The PDK used here is IHP SG13G2 with a modified .lib file: the timing, capacitance and power values were changed, while the .lef, .gds and wire RC files are unchanged. All results below are for the modified .lib, and differ from what the original PDK gives.

$ cat config.mk
export PLATFORM = ihp-sg13g2
export DESIGN_NAME = dot_matrix_scheduler
export DESIGN_NICKNAME = d
export VERILOG_FILES = /design/src/rtl/dot_matrix_scheduler.sv
export SDC_FILE = /design/constraint.sdc
export NUM_CORES = 1
export LEC_CHECK = 0
export ABC_AREA = 1
export BUFFER_PORTS_ARGS = -buffer_cell sg13g2_buf_2
export CORE_ASPECT_RATIO = 2
export CORE_MARGIN = 18
export CORE_UTILIZATION = 55
export DETAILED_ROUTE_END_ITERATION = 16
export LIB_FILES = /design/modified/sg13g2_stdcell_typ_1p20V_25C.lib
export PLACE_DENSITY = 0.78
export SLEW_MARGIN = 0
export SYNTH_ARGS = -nofsm -noshare
export SYNTH_HDL_FRONTEND = slang
export SYNTH_SLANG_ARGS = --single-unit
export TNS_END_PERCENT = 100
$ cat constraint.sdc
create_clock -name clk -period 3.6 [get_ports clk]
set_input_delay 0.72 -clock clk [delete_from_list [all_inputs] [get_ports clk]]
set_output_delay 0.72 -clock clk [all_outputs]
set_load 0.05 [all_outputs]
$ cat src/rtl/dot_matrix_scheduler.sv
// Double-buffered 8x8 LED dot-matrix row scanner.
// Back-buffer swaps happen only at frame boundaries so a frame is never torn.
module dot_matrix_scheduler #(
  parameter int unsigned SCAN_DIV  = 5000,
  parameter int unsigned BLANK_CYC = 1
) (
  input  logic       clk,
  input  logic       reset,
  input  logic       load_valid,
  output logic       load_ready,
  input  logic [2:0] load_row,
  input  logic [7:0] load_data,
  input  logic       swap_req,
  output logic       swap_ack,
  output logic [7:0] dot_row,
  output logic [7:0] dot_col,
  output logic       frame_done
);

  localparam logic [15:0] CntMax   = 16'(SCAN_DIV - 1);
  localparam logic [15:0] BlankCyc = 16'(BLANK_CYC);

  typedef enum logic {StIdle, StScan} state_e;

  state_e      state_q, state_d;
  logic [15:0] cnt_q, cnt_d;
  logic [2:0]  row_q, row_d;
  logic        sel_q, sel_d;
  logic        pend_q, pend_d;
  logic [7:0]  buf_q [2][8];
  logic [7:0]  dot_row_q, dot_row_d;
  logic [7:0]  dot_col_q, dot_col_d;
  logic        load_we;

  assign load_ready = ~pend_q;
  assign load_we    = load_valid & load_ready;
  assign dot_row    = dot_row_q;
  assign dot_col    = dot_col_q;

  always_comb begin
    state_d    = state_q;
    cnt_d      = cnt_q;
    row_d      = row_q;
    sel_d      = sel_q;
    frame_done = 1'b0;
    swap_ack   = 1'b0;
    dot_row_d  = 8'hFF;
    dot_col_d  = 8'h00;
    unique case (state_q)
      StIdle: begin
        cnt_d    = 16'd0;
        row_d    = 3'd0;
        swap_ack = pend_q;
        if (pend_q) begin
          state_d = StScan;
          sel_d   = ~sel_q;
        end
      end
      StScan: begin
        if (cnt_q == CntMax) begin
          cnt_d = 16'd0;
          row_d = row_q + 3'd1;
          if (row_q == 3'd7) begin
            frame_done = 1'b1;
            swap_ack   = pend_q;
            if (pend_q) sel_d = ~sel_q;
          end
        end else begin
          cnt_d = cnt_q + 16'd1;
        end
        // Leading cycles of each dwell stay dark to suppress ghosting.
        if (cnt_q >= BlankCyc) begin
          dot_row_d = ~(8'h80 >> row_q);
          dot_col_d = buf_q[sel_q][row_q];
        end
      end
      default: state_d = StIdle;
    endcase
    // A request seen while one is already pending is absorbed.
    pend_d = pend_q ? ~swap_ack : swap_req;
  end

  always_ff @(posedge clk or negedge reset) begin
    if (!reset) begin
      state_q   <= StIdle;
      cnt_q     <= 16'd0;
      row_q     <= 3'd0;
      sel_q     <= 1'b0;
      pend_q    <= 1'b0;
      dot_row_q <= 8'hFF;
      dot_col_q <= 8'h00;
    end else begin
      state_q   <= state_d;
      cnt_q     <= cnt_d;
      row_q     <= row_d;
      sel_q     <= sel_d;
      pend_q    <= pend_d;
      dot_row_q <= dot_row_d;
      dot_col_q <= dot_col_d;
    end
  end

  always_ff @(posedge clk or negedge reset) begin
    if (!reset) begin
      for (int b = 0; b < 2; b++) begin
        for (int r = 0; r < 8; r++) begin
          buf_q[b][r] <= 8'h00;
        end
      end
    end else if (load_we) begin
      buf_q[~sel_q][load_row] <= load_data;
    end
  end

endmodule

$ cat ihp-sg13g2_excerpts/config.mk
# From ihp-sg13g2/config.mk (excerpt)
# The design's config.mk overrides what is set with ?=.
export DONT_USE_CELLS += \
sg13g2_lgcp_1 \
sg13g2_sighold \
sg13g2_slgcp_1 \
sg13g2_dfrbp_2
export MIN_ROUTING_LAYER    ?= Metal2
export MAX_ROUTING_LAYER    ?= Metal5
$ cat ihp-sg13g2_excerpts/tech.lef
# From ihp-sg13g2/lef/sg13g2_tech.lef (excerpt)
LAYER Metal2
  TYPE ROUTING ;
  DIRECTION VERTICAL ;
  PITCH 0.48 ;
  WIDTH 0.20 ;
END Metal2
LAYER Metal3
  TYPE ROUTING ;
  DIRECTION HORIZONTAL ;
  PITCH 0.42 ;
  WIDTH 0.20 ;
END Metal3
LAYER Metal4
  TYPE ROUTING ;
  DIRECTION VERTICAL ;
  PITCH 0.48 ;
  WIDTH 0.20 ;
END Metal4
LAYER Metal5
  TYPE ROUTING ;
  DIRECTION HORIZONTAL ;
  PITCH 0.42 ;
  WIDTH 0.20 ;
END Metal5
# From ihp-sg13g2/lef/sg13g2_stdcell.lef (excerpt)
SITE CoreSite
  CLASS CORE ;
  SIZE 0.48 BY 3.78 ;
END CoreSite
$ cat ihp-sg13g2_excerpts/setRC.tcl
# From ihp-sg13g2/setRC.tcl (excerpt)
# Resistance in kohm and capacitance in pF, per um of wire. Final timing uses extracted values instead.
set_layer_rc -layer Metal2 -resistance 2.53519E-03 -capacitance 1.69121E-04
set_layer_rc -layer Metal3 -resistance 1.54329E-03 -capacitance 1.82832E-04
set_layer_rc -layer Metal4 -resistance 6.31424E-04 -capacitance 1.66454E-04
set_layer_rc -layer Metal5 -resistance 6.84051E-04 -capacitance 8.57431E-05
set_wire_rc -signal -resistance 2.07259E-03 -capacitance 1.73072E-04
set_wire_rc -clock -resistance 2.48603E-03 -capacitance 1.44812E-04
$ cat ihp-sg13g2_excerpts/modified/cells.lib
/* modified .lib: these are not the original PDK's values */
/* An excerpt, not the whole library; the values are the modified ones that the flow read. Cells:
   for some kinds of gate, the type with the most instances after synthesis (run 1). It also covers
   part of the worst setup path after layout (run 1). Delay tables are given for some arcs of that
   path, cut to the rows and columns near its slews and loads. Further tables are examples, with
   their first few index points only. Other cells, attributes and tables are omitted. */
/* /design/modified/sg13g2_stdcell_typ_1p20V_25C.lib (modified) */
library (sg13g2_stdcell_typ_1p20V_25C) {
  delay_model : table_lookup;
  capacitive_load_unit (1,pf);
  leakage_power_unit : "1pW";
  time_unit : "1ns";
  voltage_unit : "1V";
  input_threshold_pct_fall : 50;
  input_threshold_pct_rise : 50;
  nom_voltage : 1.2;
  output_threshold_pct_fall : 50;
  output_threshold_pct_rise : 50;
  slew_lower_threshold_pct_fall : 20;
  slew_lower_threshold_pct_rise : 20;
  slew_upper_threshold_pct_fall : 80;
  slew_upper_threshold_pct_rise : 80;
  power_lut_template (POWER_7x7ds1) {
    variable_1 : input_transition_time;
    variable_2 : total_output_net_capacitance;
  }
  lu_table_template (TIMING_DELAY_7x7ds1) {
    variable_1 : input_net_transition;
    variable_2 : total_output_net_capacitance;
  }
  power_lut_template (passive_POWER_7x1ds1) {
    variable_1 : input_transition_time;
  }
  cell (sg13g2_a21oi_1) {
    area : 9.072;
    cell_leakage_power : 112.187;
    pin (Y) {
      direction : "output";
      function : "!((A1*A2)+B1)";
      timing () {
        related_pin : "A1";
        timing_sense : negative_unate;
        timing_type : combinational;
        cell_rise (TIMING_DELAY_7x7ds1) {
          index_1 ("0.0186, 0.0966");
          index_2 ("0.001, 0.0234");
          values ( \
            "0.0572304, 0.218018", \
            "0.0886303, 0.257618" \
          );
        }
      }
    }
    pin (A1) {
      direction : "input";
      capacitance : 0.00319476;
      rise_capacitance : 0.00316508;
      fall_capacitance : 0.00322444;
    }
    pin (A2) {
      direction : "input";
      capacitance : 0.00323246;
      rise_capacitance : 0.00328157;
      fall_capacitance : 0.00318335;
    }
    pin (B1) {
      direction : "input";
      capacitance : 0.00305099;
      rise_capacitance : 0.00312573;
      fall_capacitance : 0.00297626;
    }
  }
  cell (sg13g2_and2_1) {
    area : 9.072;
    cell_leakage_power : 118.345;
    pin (X) {
      direction : "output";
      function : "(A*B)";
      timing () {
        related_pin : "A";
        timing_sense : positive_unate;
        timing_type : combinational;
        cell_rise (TIMING_DELAY_7x7ds1) {
          index_1 ("0.0186, 0.0966, 0.174");
          index_2 ("0.001, 0.0234, 0.039");
          values ( \
            "0.0656345, 0.133731, 0.176997", \
            "0.0975023, 0.166563, 0.209753", \
            "0.118415, 0.188293, 0.231708" \
          );
        }
      }
    }
    pin (A) {
      direction : "input";
      capacitance : 0.00272054;
      rise_capacitance : 0.00272248;
      fall_capacitance : 0.00271859;
    }
    pin (B) {
      direction : "input";
      capacitance : 0.00271365;
      rise_capacitance : 0.00277077;
      fall_capacitance : 0.00265653;
    }
  }
  cell (sg13g2_buf_2) {
    area : 9.072;
    cell_leakage_power : 163.391;
    pin (X) {
      direction : "output";
      function : "A";
      timing () {
        related_pin : "A";
        timing_sense : positive_unate;
        timing_type : combinational;
        cell_rise (TIMING_DELAY_7x7ds1) {
          index_1 ("0.0186, 0.0966, 0.174");
          index_2 ("0.0468, 0.078");
          values ( \
            "0.161539, 0.217558", \
            "0.210845, 0.266803", \
            "0.243749, 0.299793" \
          );
        }
      }
    }
    pin (A) {
      direction : "input";
      capacitance : 0.00293357;
      rise_capacitance : 0.00298256;
      fall_capacitance : 0.00288458;
    }
  }
  cell (sg13g2_dfrbpq_1) {
    area : 48.9888;
    cell_leakage_power : 418.623;
    pin (Q) {
      direction : "output";
      function : "IQ";
      timing () {
        related_pin : "CLK";
        timing_sense : non_unate;
        timing_type : rising_edge;
        cell_rise (TIMING_DELAY_7x7ds1) {
          index_1 ("0.0186, 0.0966, 0.174");
          index_2 ("0.001, 0.0234");
          values ( \
            "0.190701, 0.270298", \
            "0.236537, 0.316836", \
            "0.267853, 0.348005" \
          );
        }
      }
    }
    pin (CLK) {
      direction : "input";
      capacitance : 0.00318513;
      rise_capacitance : 0.00341475;
      fall_capacitance : 0.00291724;
      internal_power () {
        rise_power (passive_POWER_7x1ds1) {
          index_1 ("0.0186, 0.0966, 0.174");
          values ( \
            "0.00839557, 0.00810198, 0.00812204" \
          );
        }
      }
    }
    pin (D) {
      direction : "input";
      capacitance : 0.00163256;
      rise_capacitance : 0.00162096;
      fall_capacitance : 0.00164418;
    }
    pin (RESET_B) {
      direction : "input";
      capacitance : 0.00584966;
      rise_capacitance : 0.00586108;
      fall_capacitance : 0.00584014;
    }
    ff (IQ,IQN) {
      clear : "RESET_B'";
      clocked_on : "CLK";
      next_state : "D";
    }
  }
  cell (sg13g2_inv_1) {
    area : 5.4432;
    cell_leakage_power : 95.1348;
    pin (Y) {
      direction : "output";
      function : "!(A)";
      timing () {
        related_pin : "A";
        timing_sense : negative_unate;
        timing_type : combinational;
        cell_fall (TIMING_DELAY_7x7ds1) {
          index_1 ("0.0186, 0.0966, 0.174");
          index_2 ("0.001, 0.0234");
          values ( \
            "0.0186908, 0.0678193", \
            "0.0373031, 0.110779", \
            "0.0473824, 0.142781" \
          );
        }
      }
    }
    pin (A) {
      direction : "input";
      capacitance : 0.00266673;
      rise_capacitance : 0.00271486;
      fall_capacitance : 0.00261861;
    }
  }
  cell (sg13g2_nand2_1) {
    area : 7.2576;
    cell_leakage_power : 109.682;
    pin (Y) {
      direction : "output";
      function : "!(A*B)";
      timing () {
        related_pin : "A";
        timing_sense : negative_unate;
        timing_type : combinational;
        cell_rise (TIMING_DELAY_7x7ds1) {
          index_1 ("0.0186, 0.0966");
          index_2 ("0.001, 0.0234, 0.039");
          values ( \
            "0.0181744, 0.0694882, 0.104077", \
            "0.0349645, 0.10361, 0.139433" \
          );
        }
      }
      internal_power () {
        related_pin : "B";
        rise_power (POWER_7x7ds1) {
          index_1 ("0.0186, 0.0966");
          index_2 ("0.001, 0.0234, 0.039");
          values ( \
            "0.00174552, 0.00187754, 0.00185545", \
            "0.00160901, 0.00175573, 0.00176038" \
          );
        }
      }
    }
    pin (A) {
      direction : "input";
      capacitance : 0.00297251;
      rise_capacitance : 0.00301547;
      fall_capacitance : 0.00292955;
    }
    pin (B) {
      direction : "input";
      capacitance : 0.00306746;
      rise_capacitance : 0.00318891;
      fall_capacitance : 0.00294601;
    }
  }
  cell (sg13g2_nor2_1) {
    area : 7.2576;
    cell_leakage_power : 106.142;
    pin (Y) {
      direction : "output";
      function : "!(A+B)";
      timing () {
        related_pin : "B";
        timing_sense : negative_unate;
        timing_type : combinational;
        cell_rise (TIMING_DELAY_7x7ds1) {
          index_1 ("0.0186, 0.0966");
          index_2 ("0.039, 0.0648");
          values ( \
            "0.196063, 0.308699", \
            "0.22297, 0.33604" \
          );
        }
      }
    }
    pin (A) {
      direction : "input";
      capacitance : 0.00276702;
      rise_capacitance : 0.00274108;
      fall_capacitance : 0.00279295;
    }
    pin (B) {
      direction : "input";
      capacitance : 0.00265634;
      rise_capacitance : 0.00272342;
      fall_capacitance : 0.00258926;
    }
  }
  cell (sg13g2_o21ai_1) {
    area : 9.072;
    cell_leakage_power : 141.837;
    pin (Y) {
      direction : "output";
      function : "!((A1+A2)*B1)";
      timing () {
        related_pin : "A1";
        timing_sense : negative_unate;
        timing_type : combinational;
        cell_rise (TIMING_DELAY_7x7ds1) {
          index_1 ("0.0186, 0.0966");
          index_2 ("0.001, 0.0234");
          values ( \
            "0.0601573, 0.201264", \
            "0.0858135, 0.230429" \
          );
        }
      }
      internal_power () {
        related_pin : "B1";
        rise_power (POWER_7x7ds1) {
          index_1 ("0.0186, 0.0966");
          index_2 ("0.001, 0.0234");
          values ( \
            "0.00144996, 0.00188966", \
            "0.00131865, 0.00168758" \
          );
        }
      }
    }
    pin (A1) {
      direction : "input";
      capacitance : 0.0034727;
      rise_capacitance : 0.00356811;
      fall_capacitance : 0.00337729;
    }
    pin (A2) {
      direction : "input";
      capacitance : 0.00344082;
      rise_capacitance : 0.00363337;
      fall_capacitance : 0.00324827;
    }
    pin (B1) {
      direction : "input";
      capacitance : 0.00330592;
      rise_capacitance : 0.00339861;
      fall_capacitance : 0.00321323;
    }
  }
  cell (sg13g2_xnor2_1) {
    area : 14.5152;
    cell_leakage_power : 255.145;
    pin (Y) {
      direction : "output";
      function : "!(A^B)";
      timing () {
        related_pin : "A";
        timing_sense : non_unate;
        timing_type : combinational;
        cell_rise (TIMING_DELAY_7x7ds1) {
          index_1 ("0.0186, 0.0966");
          index_2 ("0.001, 0.0234");
          values ( \
            "0.0549401, 0.188279", \
            "0.0827572, 0.220769" \
          );
        }
      }
    }
    pin (A) {
      direction : "input";
      capacitance : 0.00640884;
      rise_capacitance : 0.00644668;
      fall_capacitance : 0.006371;
    }
    pin (B) {
      direction : "input";
      capacitance : 0.00580067;
      rise_capacitance : 0.00582496;
      fall_capacitance : 0.00577639;
    }
  }
}
The following results are with the modified .lib, not the original.
Yosys cells after proc, flatten, opt, wreduce, memory -nomap -nowiden
Index checks and enable logic that the tools add are counted.
- input bits: 15
- word-level logic and storage cells: 82
- flip-flop bits (word level): 166
- bitwise logic cells: 10
- reductions and logical operators: 3
- add/subtract/negate cells: 2
- shifts and indexed selects: 1
- magnitude comparators: 7
- eq/ne operators: 4
- muxes and demuxes: 32
- operators by type and width (operator ; number):
    64-bit two-way mux ; 4
    128-bit bitwise mux ; 1
    64-bit demux with 1-bit select ; 1
    8-bit two-way mux ; 7
    16-bit case mux with 2 select lines ; 1
    8-bit binary-select mux with 3-bit select ; 1
    8-bit demux with 3-bit select ; 1
    16-bit by 1-bit adder with 16-bit output (second input constant) ; 1
    16-bit by 13-bit == test with 1-bit output (second input constant) ; 1
    16-bit by 1-bit >= comparator with 1-bit output (second input constant) ; 1
    16-bit two-way mux ; 1
    1-bit two-way mux ; 11
    4-bit >= comparator (second input constant) ; 2
    3-bit NOT with 4-bit output ; 2
    8-bit NOT ; 1
    8-bit by 3-bit right shift with 8-bit output (first input constant) ; 1
    3-bit case mux with 2 select lines ; 1
    2-bit >= comparator (second input constant) ; 2
    4-bit by 1-bit less-than comparator with 1-bit output (second input constant) ; 1
    2-bit by 1-bit != test with 1-bit output (second input constant) ; 2
    1-bit NOT ; 4
    1-bit NOT with 2-bit output ; 2
    1-bit case mux with 2 select lines ; 2
    3-bit by 1-bit adder with 3-bit output (second input constant) ; 1
    other kinds (6) ; 7

Logic depth before layout (Yosys ltp)
Gate-level depths: netlist (run 1).
- depth after elaboration: 9
- gate-level depth with buffers: 10

Worst setup path after synthesis (run 1)
OpenSTA, ideal clock, no wires.
- kind: reg-to-output
- from: register cnt_q[2]
- to: output swap_ack
- cell stages (with the launch flop): 8
- data required time: 2880 ps
- arrival time: 948 ps
- path slack: 1932 ps
- cells stage by stage: dfrbpq_1 inv_8 nor2_1 nand3_1 nor2_1 nand3_1 nand2_1 nor2b_1
- longest elaborated chain between the ends: 3
- ends and longest elaborated chain (item ; RTL line ; RTL):
    start, declared ; 26 ; logic [15:0] cnt_q, cnt_d;
    start signal, assigned ; 94 ; cnt_q <= cnt_d;
    16-bit by 13-bit == test with 1-bit output ; 60 ; if (cnt_q == CntMax) begin
    1-bit two-way mux ; 60 ;
    1-bit case mux with 2 select lines ; 49 ; unique case (state_q)
    end, declared ; 14 ; output logic swap_ack,
No other way between the ends.

Worst setup path in the final report (run 1)
- from: register row_q[0]
- to: output swap_ack
- longest elaborated chain between the ends: 4
- ends and longest elaborated chain (item ; RTL line ; RTL):
    start, declared ; 27 ; logic [2:0] row_q, row_d;
    start signal, assigned ; 95 ; row_q <= row_d;
    3-bit == test ; 63 ; if (row_q == 3'd7) begin
    1-bit two-way mux ; 63 ;
    1-bit two-way mux ; 60 ;
    1-bit case mux with 2 select lines ; 49 ;
No other way between the ends.

Cells and area after synthesis (run 1), for the excerpt's cell types
- instances and area (library cell ; number ; area (µm²)):
    dfrbpq_1 ; 166 ; 8132.1
    nand2_1 ; 139 ; 1008.8
    nor2_1 ; 85 ; 616.9
    o21ai_1 ; 83 ; 753.0
    a21oi_1 ; 59 ; 535.2
    inv_1 ; 48 ; 261.3
    buf_2 ; 24 ; 217.7
    and2_1 ; 4 ; 36.3
    xnor2_1 ; 1 ; 14.5
    types not in the excerpt (19) ; 163 ; 1737.1
    all cells ; 772 ; 13313.0

Worst setup path after layout (run 1), arc by arc
With extracted wires. A load is pins plus wire; the timer also models wire resistance, so a delay can differ from the table's value at that load.
- kind: reg-to-output
- launch clock arrival: 0.5169 ns
- arcs (library cell ; timing arc ; edges ; wire delay to the input (ns) ; input transition (ns) ; fanout ; load (pF) ; arc delay (ns) ; output arrival (ns)):
    dfrbpq_1 ; CLK to Q ; rise to rise ; 0.0000 ; 0.0344 ; 3 ; 0.0145 ; 0.2478 ; 0.7647
    inv_1 ; A to Y ; rise to fall ; 0.0003 ; 0.0820 ; 4 ; 0.0192 ; 0.0899 ; 0.8549
    nor2_1 ; B to Y ; fall to rise ; 0.0001 ; 0.0739 ; 8 ; 0.0550 ; 0.2839 ; 1.1389
    nand3_1 ; C to Y ; rise to fall ; 0.0024 ; 0.3487 ; 2 ; 0.0084 ; 0.1460 ; 1.2873
    nand2_1 ; A to Y ; fall to rise ; 0.0001 ; 0.0941 ; 2 ; 0.0091 ; 0.0590 ; 1.3464
    nor2b_1 ; B_N to Y ; rise to rise ; 0.0001 ; 0.0548 ; 3 ; 0.0245 ; 0.1710 ; 1.5175
    buf_2 ; A to X ; rise to rise ; 0.0002 ; 0.1629 ; 1 ; 0.0524 ; 0.2487 ; 1.7663
- arrival time: 1.7670 ns
- data required time: 2.8800 ns
- path slack: 1.1130 ns

The following results are with the modified .lib, not the original.
==> results of run 1 <==
## per-stage QoR
step	cell area [um2]	hold slack [ns]	setup slack, ns
CTS	15400	0.324	1.13
finish	15400	0.325	1.11
detailed placement	13900	0.312	1.41
global route	15400	0.339	0.983
global placement	13900	0.310	1.47
floorplan	13300	0.297	1.93
## cells by family (layout without fill, tap and decap cells)
| group | count (synthesis) | after routing | synth area share |
|---|---|---|---|
| flip-flops | 166 | 166 | 0.611 |
| AND/OR/NAND/NOR | 319 | 319 | 0.193 |
| buffers and inverters | 97 | 234 | 0.0549 |
| AO/OA/AOI/OAI | 189 | 189 | 0.140 |
| XOR/XNOR | 1 | 1 | 0.00109 |
## Yosys cell counts, types with 5 or more instances
master / n / area, um2
o21ai_1: 83 / 753
nor2b_1: 11 / 99.8
nor3_1: 28 / 254
a221oi_1: 19 / 276
buf_4: 6 / 87.1
inv_1: 48 / 261
nand2_2: 5 / 54.4
nor2_1: 85 / 617
nand3_1: 22 / 200
a21oi_1: 59 / 535
nand4_1: 9 / 98.0
buf_1: 17 / 123
a22oi_1: 28 / 304
dfrbpq_1: 166 / 8130
buf_2: 24 / 218
nand2_1: 139 / 1010
## routing by layer
| layer | part of all wire | global-route usage | vias up |
|---|---|---|---|
| Metal1 | - | - | 3024 |
| Metal2 | 0.54 | 0.304 | 3115 |
| Metal3 | 0.37 | 0.127 | 346 |
| Metal4 | 0.089 | 0.00534 | 6 |
| Metal5 | 0.0013 | 0 | - |
## worst max-delay path by stage
| stage | end | slack [ns] | cells past startpoint |
|---|---|---|---|
| global placement | buf_q[58] | 1.47 | 4 |
| global route | swap_ack | 0.98 | 8 |
| CTS | swap_ack | 1.13 | 6 |
| detailed placement | buf_q[42] | 1.41 | 4 |
| floorplan | swap_ack | 1.93 | 7 |
| finish | swap_ack | 1.11 | 6 |
## state kept, by name (all words and copies together) (netlist names)
| name | flops |
|---|---|
| sel_q | 1 |
| dot_col | 8 |
| buf_q | 128 |
| row_q | 3 |
| state_q | 1 |
| dot_row | 8 |
| pend_q | 1 |
| cnt_q | 16 |
## worst min-delay path, stage by stage, from the launching register on
cell and delay [ns]:
dfrbpq_1 0.21, nor2_1 0.05, nor3_1 0.03
## cell type report
cell class / instances / area [um2] / area share
Clock buffer: 55 / 1560 / 0.101
Multi-Input combinational cell: 509 / 4450 / 0.288
Sequential cell: 166 / 8130 / 0.527
Timing Repair Buffer: 130 / 1010 / 0.0657
Inverter: 49 / 279 / 0.0181
## power by group
part	internal, mW	switching, mW
Clock	1.17	0.662
Sequential	1.94	0.0215
Combinational	0.0316	0.0758
Total	3.14	0.760
==> run summary, run 1 <==
Clk buf depth = 3
Post-synthesis instance area = 13,300 um2
Via/cell ratio = 7.14
Fin nets = 920
Sequential element share of the synthesized area = 0.611
Slew Limit Fails = 0
Finish-stage setup viols = 0
# port buffers = 33
Synth Flop Type = dfrbpq_1
Worst-case reg-to-reg path depth = 7
Pins over their fanout limit = 1
Number of global-route vias before repair = 6,142
Crit Reg-Reg Endpoint = buf_q[50]
Slowest cell on crit path = nor2_1
Worst slew margin = 0.830
R2R Setup Slk = 1.62 ns
CP arrival = 1.77 ns
Status = finished with violations
P per Cell Area = 253 nW/um2
Static leakage = 795 nW
Crit path from = row_q[0]
Crit-path leading delay family = simple AND/OR/NAND/NOR gates
Cells after Synth = 772
PostCTS Resize Cnt = 0
FF-to-FF Start = sel_q
Fin util = 0.655
H-tree levels = 5
Worst-Skew Late Latency = 0.52 ns
Crit. End Element = output pin
Grt ovf = 0
Worst hold stages = 2
Final TNS setup = 0 ns
Drt first pass iters = 5
DR iter-0 viols = 587
Share of post-route cells with drive strength above 1 = 0.114
I/O Pins = 34
First-pass GRT wire length = 43,100 um
FMAX = 0.402 GHz
Max_cap viols = 0
Worst hold path endpoint = cnt_q[9]
Wire length on Metal2 = 15,000 um
Synth Register Bits = 166
WP buf/inv = 2
RD Place Congestion = 0.496
Syn_area_per_cell = 17.2 um2
Placeable Area = 23,600 um2
Avg WL per Cell = 30.5 um
Worst Setup Start Kind = flop
Unrepaired setup endpoints after global routing = false
DR vias = 6,491
Worst Hold Class = flop to flop
WL Metal4 = 2470 um
CP Max Fanout = 8
Drt total wl = 27,800 um
Tap Cells = 0
Num CTS Buffers = 49
Power Total = 3.90 mW
Required time worst endpoint = 2.88 ns
Worst path max stage delay = 0.28 ns
Worst Clk Skew = 0.0148 ns
Post-synthesis net count = 787
Clock root buffer = buf_8
Syn. warnings = 1
Most frequent cells in the layout = dfrbpq_1, nand2_1, buf_1, nor2_1, o21ai_1
Placed Cells = 854
Final cell count without fillers = 909
CTS tree = built
Fill cells = 1,122
Clock transition at path regs = 0.03 ns
Die ar. = 37,400 um2
Min cycle time layout = 2.49 ns
Final HPWL DP = 20,600 um
Synth unique cells = 28
Slew @ Worst Pin = 0.426 ns
Clk sinks = 166
Final period util = 0.691
Antenna Nets Post-Route = 0
Crit Path Category = flop to output pin
Post-CTS Hold Buffers = 0
Starting Density = 0.565
Total GRT Usage = 0.103
Antenna violations before repair = 0
Crit-path cells = inv_1 > nor2_1 > nand3_1 > nand2_1 > nor2b_1 > buf_2
N_diodes = 0
Die height = 256 um
# Post-CTS Setup Buffers = 0
Die Wd = 146 um
Hold Fails Final Rpt = 0
DR WL Metal3 = 10,200 um
Area growth syn-to-layout = 15.9%
Largest net degree at the start of global routing = 17
Failing checks = fanout limit
Num rows = 57
Drc violations = 0
Commonest non-fill, non-tap cell in the layout = dfrbpq_1
Worst Hold Launch = cnt_q[9]
VDD IR max = 2.43 mV
Note: power is estimated with default switching activity, not from simulation.
==> inputs of run 2 (changes only) <==
--- a/config.mk
+++ b/config.mk
@@ -5,14 +5,14 @@
 export SDC_FILE = /design/constraint.sdc
 export NUM_CORES = 1
 export LEC_CHECK = 0
-export ABC_AREA = 1
+export ABC_AREA = 0
 export BUFFER_PORTS_ARGS = -buffer_cell sg13g2_buf_2
 export CORE_ASPECT_RATIO = 2
 export CORE_MARGIN = 18
 export CORE_UTILIZATION = 55
 export DETAILED_ROUTE_END_ITERATION = 16
 export LIB_FILES = /design/modified/sg13g2_stdcell_typ_1p20V_25C.lib
-export PLACE_DENSITY = 0.78
+export PLACE_DENSITY = 0.81
 export SLEW_MARGIN = 0
 export SYNTH_ARGS = -nofsm -noshare
 export SYNTH_HDL_FRONTEND = slang
==> constraint.sdc (replaced) <==
create_clock -name clk -period 2.1 [get_ports clk]
set_input_delay 0.42 -clock clk [delete_from_list [all_inputs] [get_ports clk]]
set_output_delay 0.42 -clock clk [all_outputs]
set_load 0.05 [all_outputs]
The following results are with the modified .lib, not the original.
==> run 2 against run 1 <==
- the flow still finishes with violations (fanout limit)
- critical path depth shrank 2
- flip-flop and latch count is the same
- combinational power grew to 4.9 times the previous value
- highest routed layer unchanged
==> run summary, run 2 <==
Status = finished with violations
Failing checks = fanout limit
Share of Yosys cell area claimed by the top area cell type = 0.575
R2R Setup Slk = 0.38 ns
# port buffers = 33
Setup WS pre-CTS = 0.505 ns
Crit Path Category = flop to output pin
Top layer in use = Metal5
First-pass GRT wire length = 39,500 um
Avg WL per Cell = 37.3 um
CP Max Fanout = 6
Drt first pass iters = 5
Slew @ Worst Pin = 0.567 ns
Max_cap viols = 0
Post-synthesis net count = 599
Starting Density = 0.562
Die ar. = 39,300 um2
Most numerous cell in the Yosys netlist = dfrbpq_1
Final setup margin = 0.106 ns
Placeable Area = 25,200 um2
H-tree levels = 5
Post-CTS Hold Buffers = 0
Area growth syn-to-layout = 13.9%
N_diodes = 0
Crit path from = cnt_q[0]
Required time worst endpoint = 1.68 ns
Syn_area_per_cell = 24.2 um2
Clk sinks = 166
VDD IR max = 3.48 mV
Antenna violations before repair = 0
Grt ovf = 0
Clock root buffer = buf_8
Dominant cells by area after synthesis = dfrbpq_1, mux2_1, mux4_1
Largest regs = buf_q (128), cnt_q (16)
Final TNS setup = 0 ns
Num rows = 59
RD Place Congestion = 0.468
Largest net degree at the start of global routing = 17
Die Wd = 149 um
Slew Limit Fails = 0
Min cycle time layout = 1.99 ns
Worst Hold Class = input pin to flop
Worst-Skew Late Latency = 0.52 ns
Crit. End Element = output pin
Synth unique cells = 29
Number of global-route vias before repair = 5,161
Post-synthesis instance area = 14,100 um2
Clk buf depth = 3
Drc violations = 0
CTS tree = built
Sequential element share of the synthesized area = 0.575
CP arrival = 1.57 ns
DR iter-0 viols = 353
Static leakage = 913 nW
WL Metal4 = 1340 um
Worst Setup Start Kind = flop
Num CTS Buffers = 49
Pins over their fanout limit = 1
Commonest cells post-synth = dfrbpq_1, mux2_1, nor2_1
Via/cell ratio = 7.42
DR WL Metal3 = 9700 um
Total GRT Usage = 0.0920
Die height = 263 um
Syn. warnings = 1
Most frequent cells in the layout = dfrbpq_1, mux2_1, buf_1, buf_2, nor2_1
I/O Pins = 34
Worst slew margin = 0.774
Largest area contributor in the netlist = dfrbpq_1
Hold Fails Final Rpt = 0
Synth Register Bits = 166
Placed Cells = 645
Worst Hold Launch = load_data[5]
Antenna Nets Post-Route = 0
FMAX = 0.501 GHz
Final cell count without fillers = 703
Worst-case reg-to-reg path depth = 6
Tap Cells = 0
Unrepaired setup endpoints after global routing = false
Final HPWL DP = 18,400 um
Worst Clk Skew = 0.00789 ns
Share of post-route cells with drive strength above 1 = 0.165
Clock transition at path regs = 0.04 ns
Wire length on Metal2 = 15,200 um
CP Capture Point = swap_ack
FF-to-FF Start = cnt_q[3]
P per Cell Area = 451 nW/um2
Cells after Synth = 584
Drt total wl = 26,200 um
Final period util = 0.950
Commonest non-fill, non-tap cell in the layout = dfrbpq_1
Reg with most FFs = buf_q
DR vias = 5,213
Synth Flop Type = dfrbpq_1
Finish-stage setup viols = 0
Fin nets = 714
Crit Reg-Reg Endpoint = dot_col[5]
Fill cells = 1,077
Max reg flops = 128
-- run 2: through the flow --
step / area (um2) / utilization / hold WS [ns] / power (mW)
2_1_floorplan: 14100 / - / 0.324 / 3.94
3_3_place_gp: 14500 / 0.575 / 0.334 / 4.09
3_5_place_dp: 14500 / 0.575 / 0.336 / 4.12
4_1_cts: 16000 / 0.638 / 0.126 / 7.24
5_1_grt: 16100 / 0.640 / 0.100 / 7.47
6_report: 16100 / 0.640 / 0.143 / 7.26
-- run 2: power breakdown --
group / switching, mW / total (mW) / internal [mW]
Clock: 1.14 / 3.15 / 2.00
Combinational: 0.312 / 0.528 / 0.216
Sequential: 0.116 / 3.59 / 3.47
Total: 1.57 / 7.26 / 5.69
-- run 2: kinds of logic (layout without fill, tap and decap cells) --
kind of cell	count (synthesis)	in the layout	synth area share
xor gates and xnor gates	13	13	0.0133
buffers and inverters	71	190	0.0521
and+or+nand+nor	136	136	0.0875
muxes	169	169	0.252
DFF	166	166	0.575
AOI/OAI and AO/OA	29	29	0.0201
-- run 2: metal layers --
metal,GRT usage,up-vias
Metal2,0.265,2534
Metal5,0,-
Metal4,0.00114,2
Metal3,0.117,209
Metal1,-,2468
-- run 2: critical path: stages, from the launching register on --
cell and delay, ns:
dfrbpq_1 0.30, and3_1 0.25, nand4_1 0.14, o21ai_1 0.19, buf_8 0.18
-- run 2: worst min path at each step --
| stage | slack [ns] | to | cells past startpoint |
|---|---|---|---|
| 3_3_place_gp | 0.33 | buf_q[90] | 1 |
| 5_1_grt | 0.10 | buf_q[29] | 2 |
| 2_1_floorplan | 0.32 | buf_q[66] | 1 |
| 4_1_cts | 0.13 | buf_q[29] | 2 |
| 3_5_place_dp | 0.34 | buf_q[114] | 1 |
| 6_report | 0.14 | buf_q[13] | 2 |
-- run 2: timing repair --
action,in CTS,in global routing
resized for setup,1,10
pin swaps,1,2
endpoints found under the setup margin,1,2
setup buffers,1,2
endpoints found under the hold margin,0,0
-- run 2: cell type report --
cell class | count | area (um2) | area share
clock buffer | 55 | 1560 | 0.0968
multi-input combinational | 347 | 5290 | 0.328
inverter | 13 | 70.8 | 0.00439
sequential | 166 | 8140 | 0.505
timing repair buffer | 122 | 1050 | 0.0652
==> inputs of run 3 (changes only) <==
--- a/config.mk
+++ b/config.mk
@@ -12,7 +12,8 @@
 export CORE_UTILIZATION = 55
 export DETAILED_ROUTE_END_ITERATION = 16
 export LIB_FILES = /design/modified/sg13g2_stdcell_typ_1p20V_25C.lib
-export PLACE_DENSITY = 0.81
+export PLACE_DENSITY = 0.79
+export RECOVER_POWER = 50
 export SLEW_MARGIN = 0
 export SYNTH_ARGS = -nofsm -noshare
 export SYNTH_HDL_FRONTEND = slang
The following results are with the modified .lib, not the original.
==> run 3 against run 2 <==
- setup slack lost 0.014 ns
- the flow still finishes with violations (fanout limit)
- maximum frequency fell by 0.71%
- register-to-register slack gained 0.09 ns
- largest power group unchanged
- highest routed layer unchanged
==> run summary, run 3 (same netlist as run 2, synthesis figures left out) <==
Placeable Area = 25,200 um2
Slew Limit Fails = 0
Antenna Nets Post-Route = 0
Worst Clk Skew = 0.00900 ns
R2R Setup Slk = 0.47 ns
VDD IR max = 5.77 mV
Clock root buffer = buf_8
Most frequent cells in the layout = dfrbpq_1, mux2_1, buf_1, buf_2, nor2_1
Max reg flops = 128
Crit-path cells = nor3_1 > nand3_1 > buf_2 > nor4_1 > buf_4
Static leakage = 905 nW
Combinational share of power = 0.073
Failing checks = fanout limit
Reg area = 8140 um2
Reg with most FFs = buf_q
Slowest cell on crit path = dfrbpq_1
Slew @ Worst Pin = 0.614 ns
Final setup margin = 0.0914 ns
Crit path from = cnt_q[4]
CP arrival = 1.59 ns
Die ar. = 39,300 um2
Area growth syn-to-layout = 13.7%
I/O Pins = 34
# port buffers = 33
Final HPWL DP = 19,400 um
Grt ovf = 0
Tap Cells = 0
Total GRT Usage = 0.0958
Most Crowded Layer GR = Metal2
Metal3 GRT Util = 0.122
Grt Metal2 use = 0.266
Clock transition at path regs = 0.04 ns
CP Max Fanout = 5
Pins over their fanout limit = 1
Post-CTS Hold Buffers = 0
Switch share = 0.217
H-tree levels = 5
Die Wd = 149 um
Status = finished with violations
Num CTS Buffers = 49
Starting Density = 0.562
Fill cells = 1,118
Worst Hold Class = input pin to flop
Share of post-route cells with drive strength above 1 = 0.152
Metal4 usage in global routing = 0.0109
Wire length on Metal2 = 14,700 um
DR WL Metal3 = 9900 um
Setup WS pre-CTS = 0.492 ns
Sw Pwr = 1.57 mW
Crit Path Category = flop to output pin
FMAX = 0.498 GHz
Final Cell Area = 16,100 um2
Worst Setup Start Kind = flop
Crit-path leading delay family = simple AND/OR/NAND/NOR gates
Number of global-route vias before repair = 5,411
DR iter-0 viols = 417
Hold Fails Final Rpt = 0
Clk sinks = 166
Via/cell ratio = 7.45
Worst-Skew Late Latency = 0.51 ns
First-pass GRT wire length = 41,300 um
Antenna violations before repair = 0
Power share of the clock group = 0.433
FF-to-FF Start = sel_q
Worst slew margin = 0.755
WHS = 0.124 ns
Clk buf depth = 3
Worst path max stage delay = 0.26 ns
Max_cap viols = 0
Drc violations = 0
Int Pwr = 5.68 mW
WL Metal4 = 2550 um
N_diodes = 0
RD Place Congestion = 0.454
CTS tree = built
WP buf/inv = 2
Drt total wl = 27,200 um
Worst Hold Launch = load_data[0]
Placement Cell Area = 14,500 um2
Sequential power share = 0.494
Die height = 263 um
P per Cell Area = 451 nW/um2
Commonest non-fill, non-tap cell in the layout = dfrbpq_1
Required time worst endpoint = 1.68 ns
DR vias = 5,261
Area of the multi-input gates = 5280 um2
Largest net degree at the start of global routing = 17
Finish-stage setup viols = 0
Final period util = 0.956
Power Total = 7.26 mW
Fin nets = 717
Num rows = 59
Crit. End Element = output pin
Drt first pass iters = 4
Min cycle time layout = 2.01 ns
Avg WL per Cell = 38.5 um
Largest regs = buf_q (128), cnt_q (16)
-- run 3: changes by cell type in the layout (fill, tap and decap cells not counted) --
cell	delta
buf_1	+12
buf_2	-8
buf_8	-1
dfrbpq_1	-1
dfrbpq_2	+1
nor4_1	+1
nor4_2	-1
-- run 3: worst register-to-register path, stage delays in order, from the launching register on --
cell      delay (ns)
dfrbpq_1        0.25
buf_1           0.29
buf_1           0.33
nand2_1         0.25
o21ai_1         0.17
or3_1           0.09
a21oi_1         0.09
-- run 3: repair_timing --
action | 4_1_cts | 5_1_grt
pin swaps | 0 | 1
setup buffers | 0 | 3
endpoints found under the setup margin | 1 | 2
gates resized for setup | 1 | 10
-- run 3: path summary, 6_finish.rpt --
| check | end | cells past startpoint |
|---|---|---|
| worst max-delay path | frame_done | 5 |
| worst min-delay path | buf_q[112] | 2 |
| worst max register to register | dot_col[3] | 6 |
| worst min register to register | buf_q[114] | 1 |
| max in group asynchronous | buf_q[55] | 4 |
| min in group asynchronous | buf_q[61] | 2 |
-- run 3: power groups by stage --
stage	logic [mW]	registers [mW]	clock network [mW]
after global placement	0.498	3.60	0
after detailed placement	0.514	3.61	0
final	0.529	3.58	3.14
after CTS	0.522	3.58	3.14
after global routing	0.573	3.60	3.29
after floorplan	0.301	3.64	0
-- run 3: metrics by stage --
step	instances	setup TNS (ns)	util
after floorplan	584	0	-
after global placement	648	0	0.577
after detailed placement	648	0	0.577
after CTS	703	0	0.639
after global routing	706	-0.00268	0.640
final	706	0	0.640
-- run 3: layout make-up --
type,instances,area share
clock buffer,55,0.0969
inverter,13,0.00440
multi-input combinational,347,0.328
sequential,166,0.506
timing repair buffer,125,0.0647
-- run 3: routing by layer --
metal	share of wire	vias up
Metal4	0.094	6
Metal3	0.36	257
Metal1	-	2469
Metal2	0.54	2529
Metal5	0.0012	-
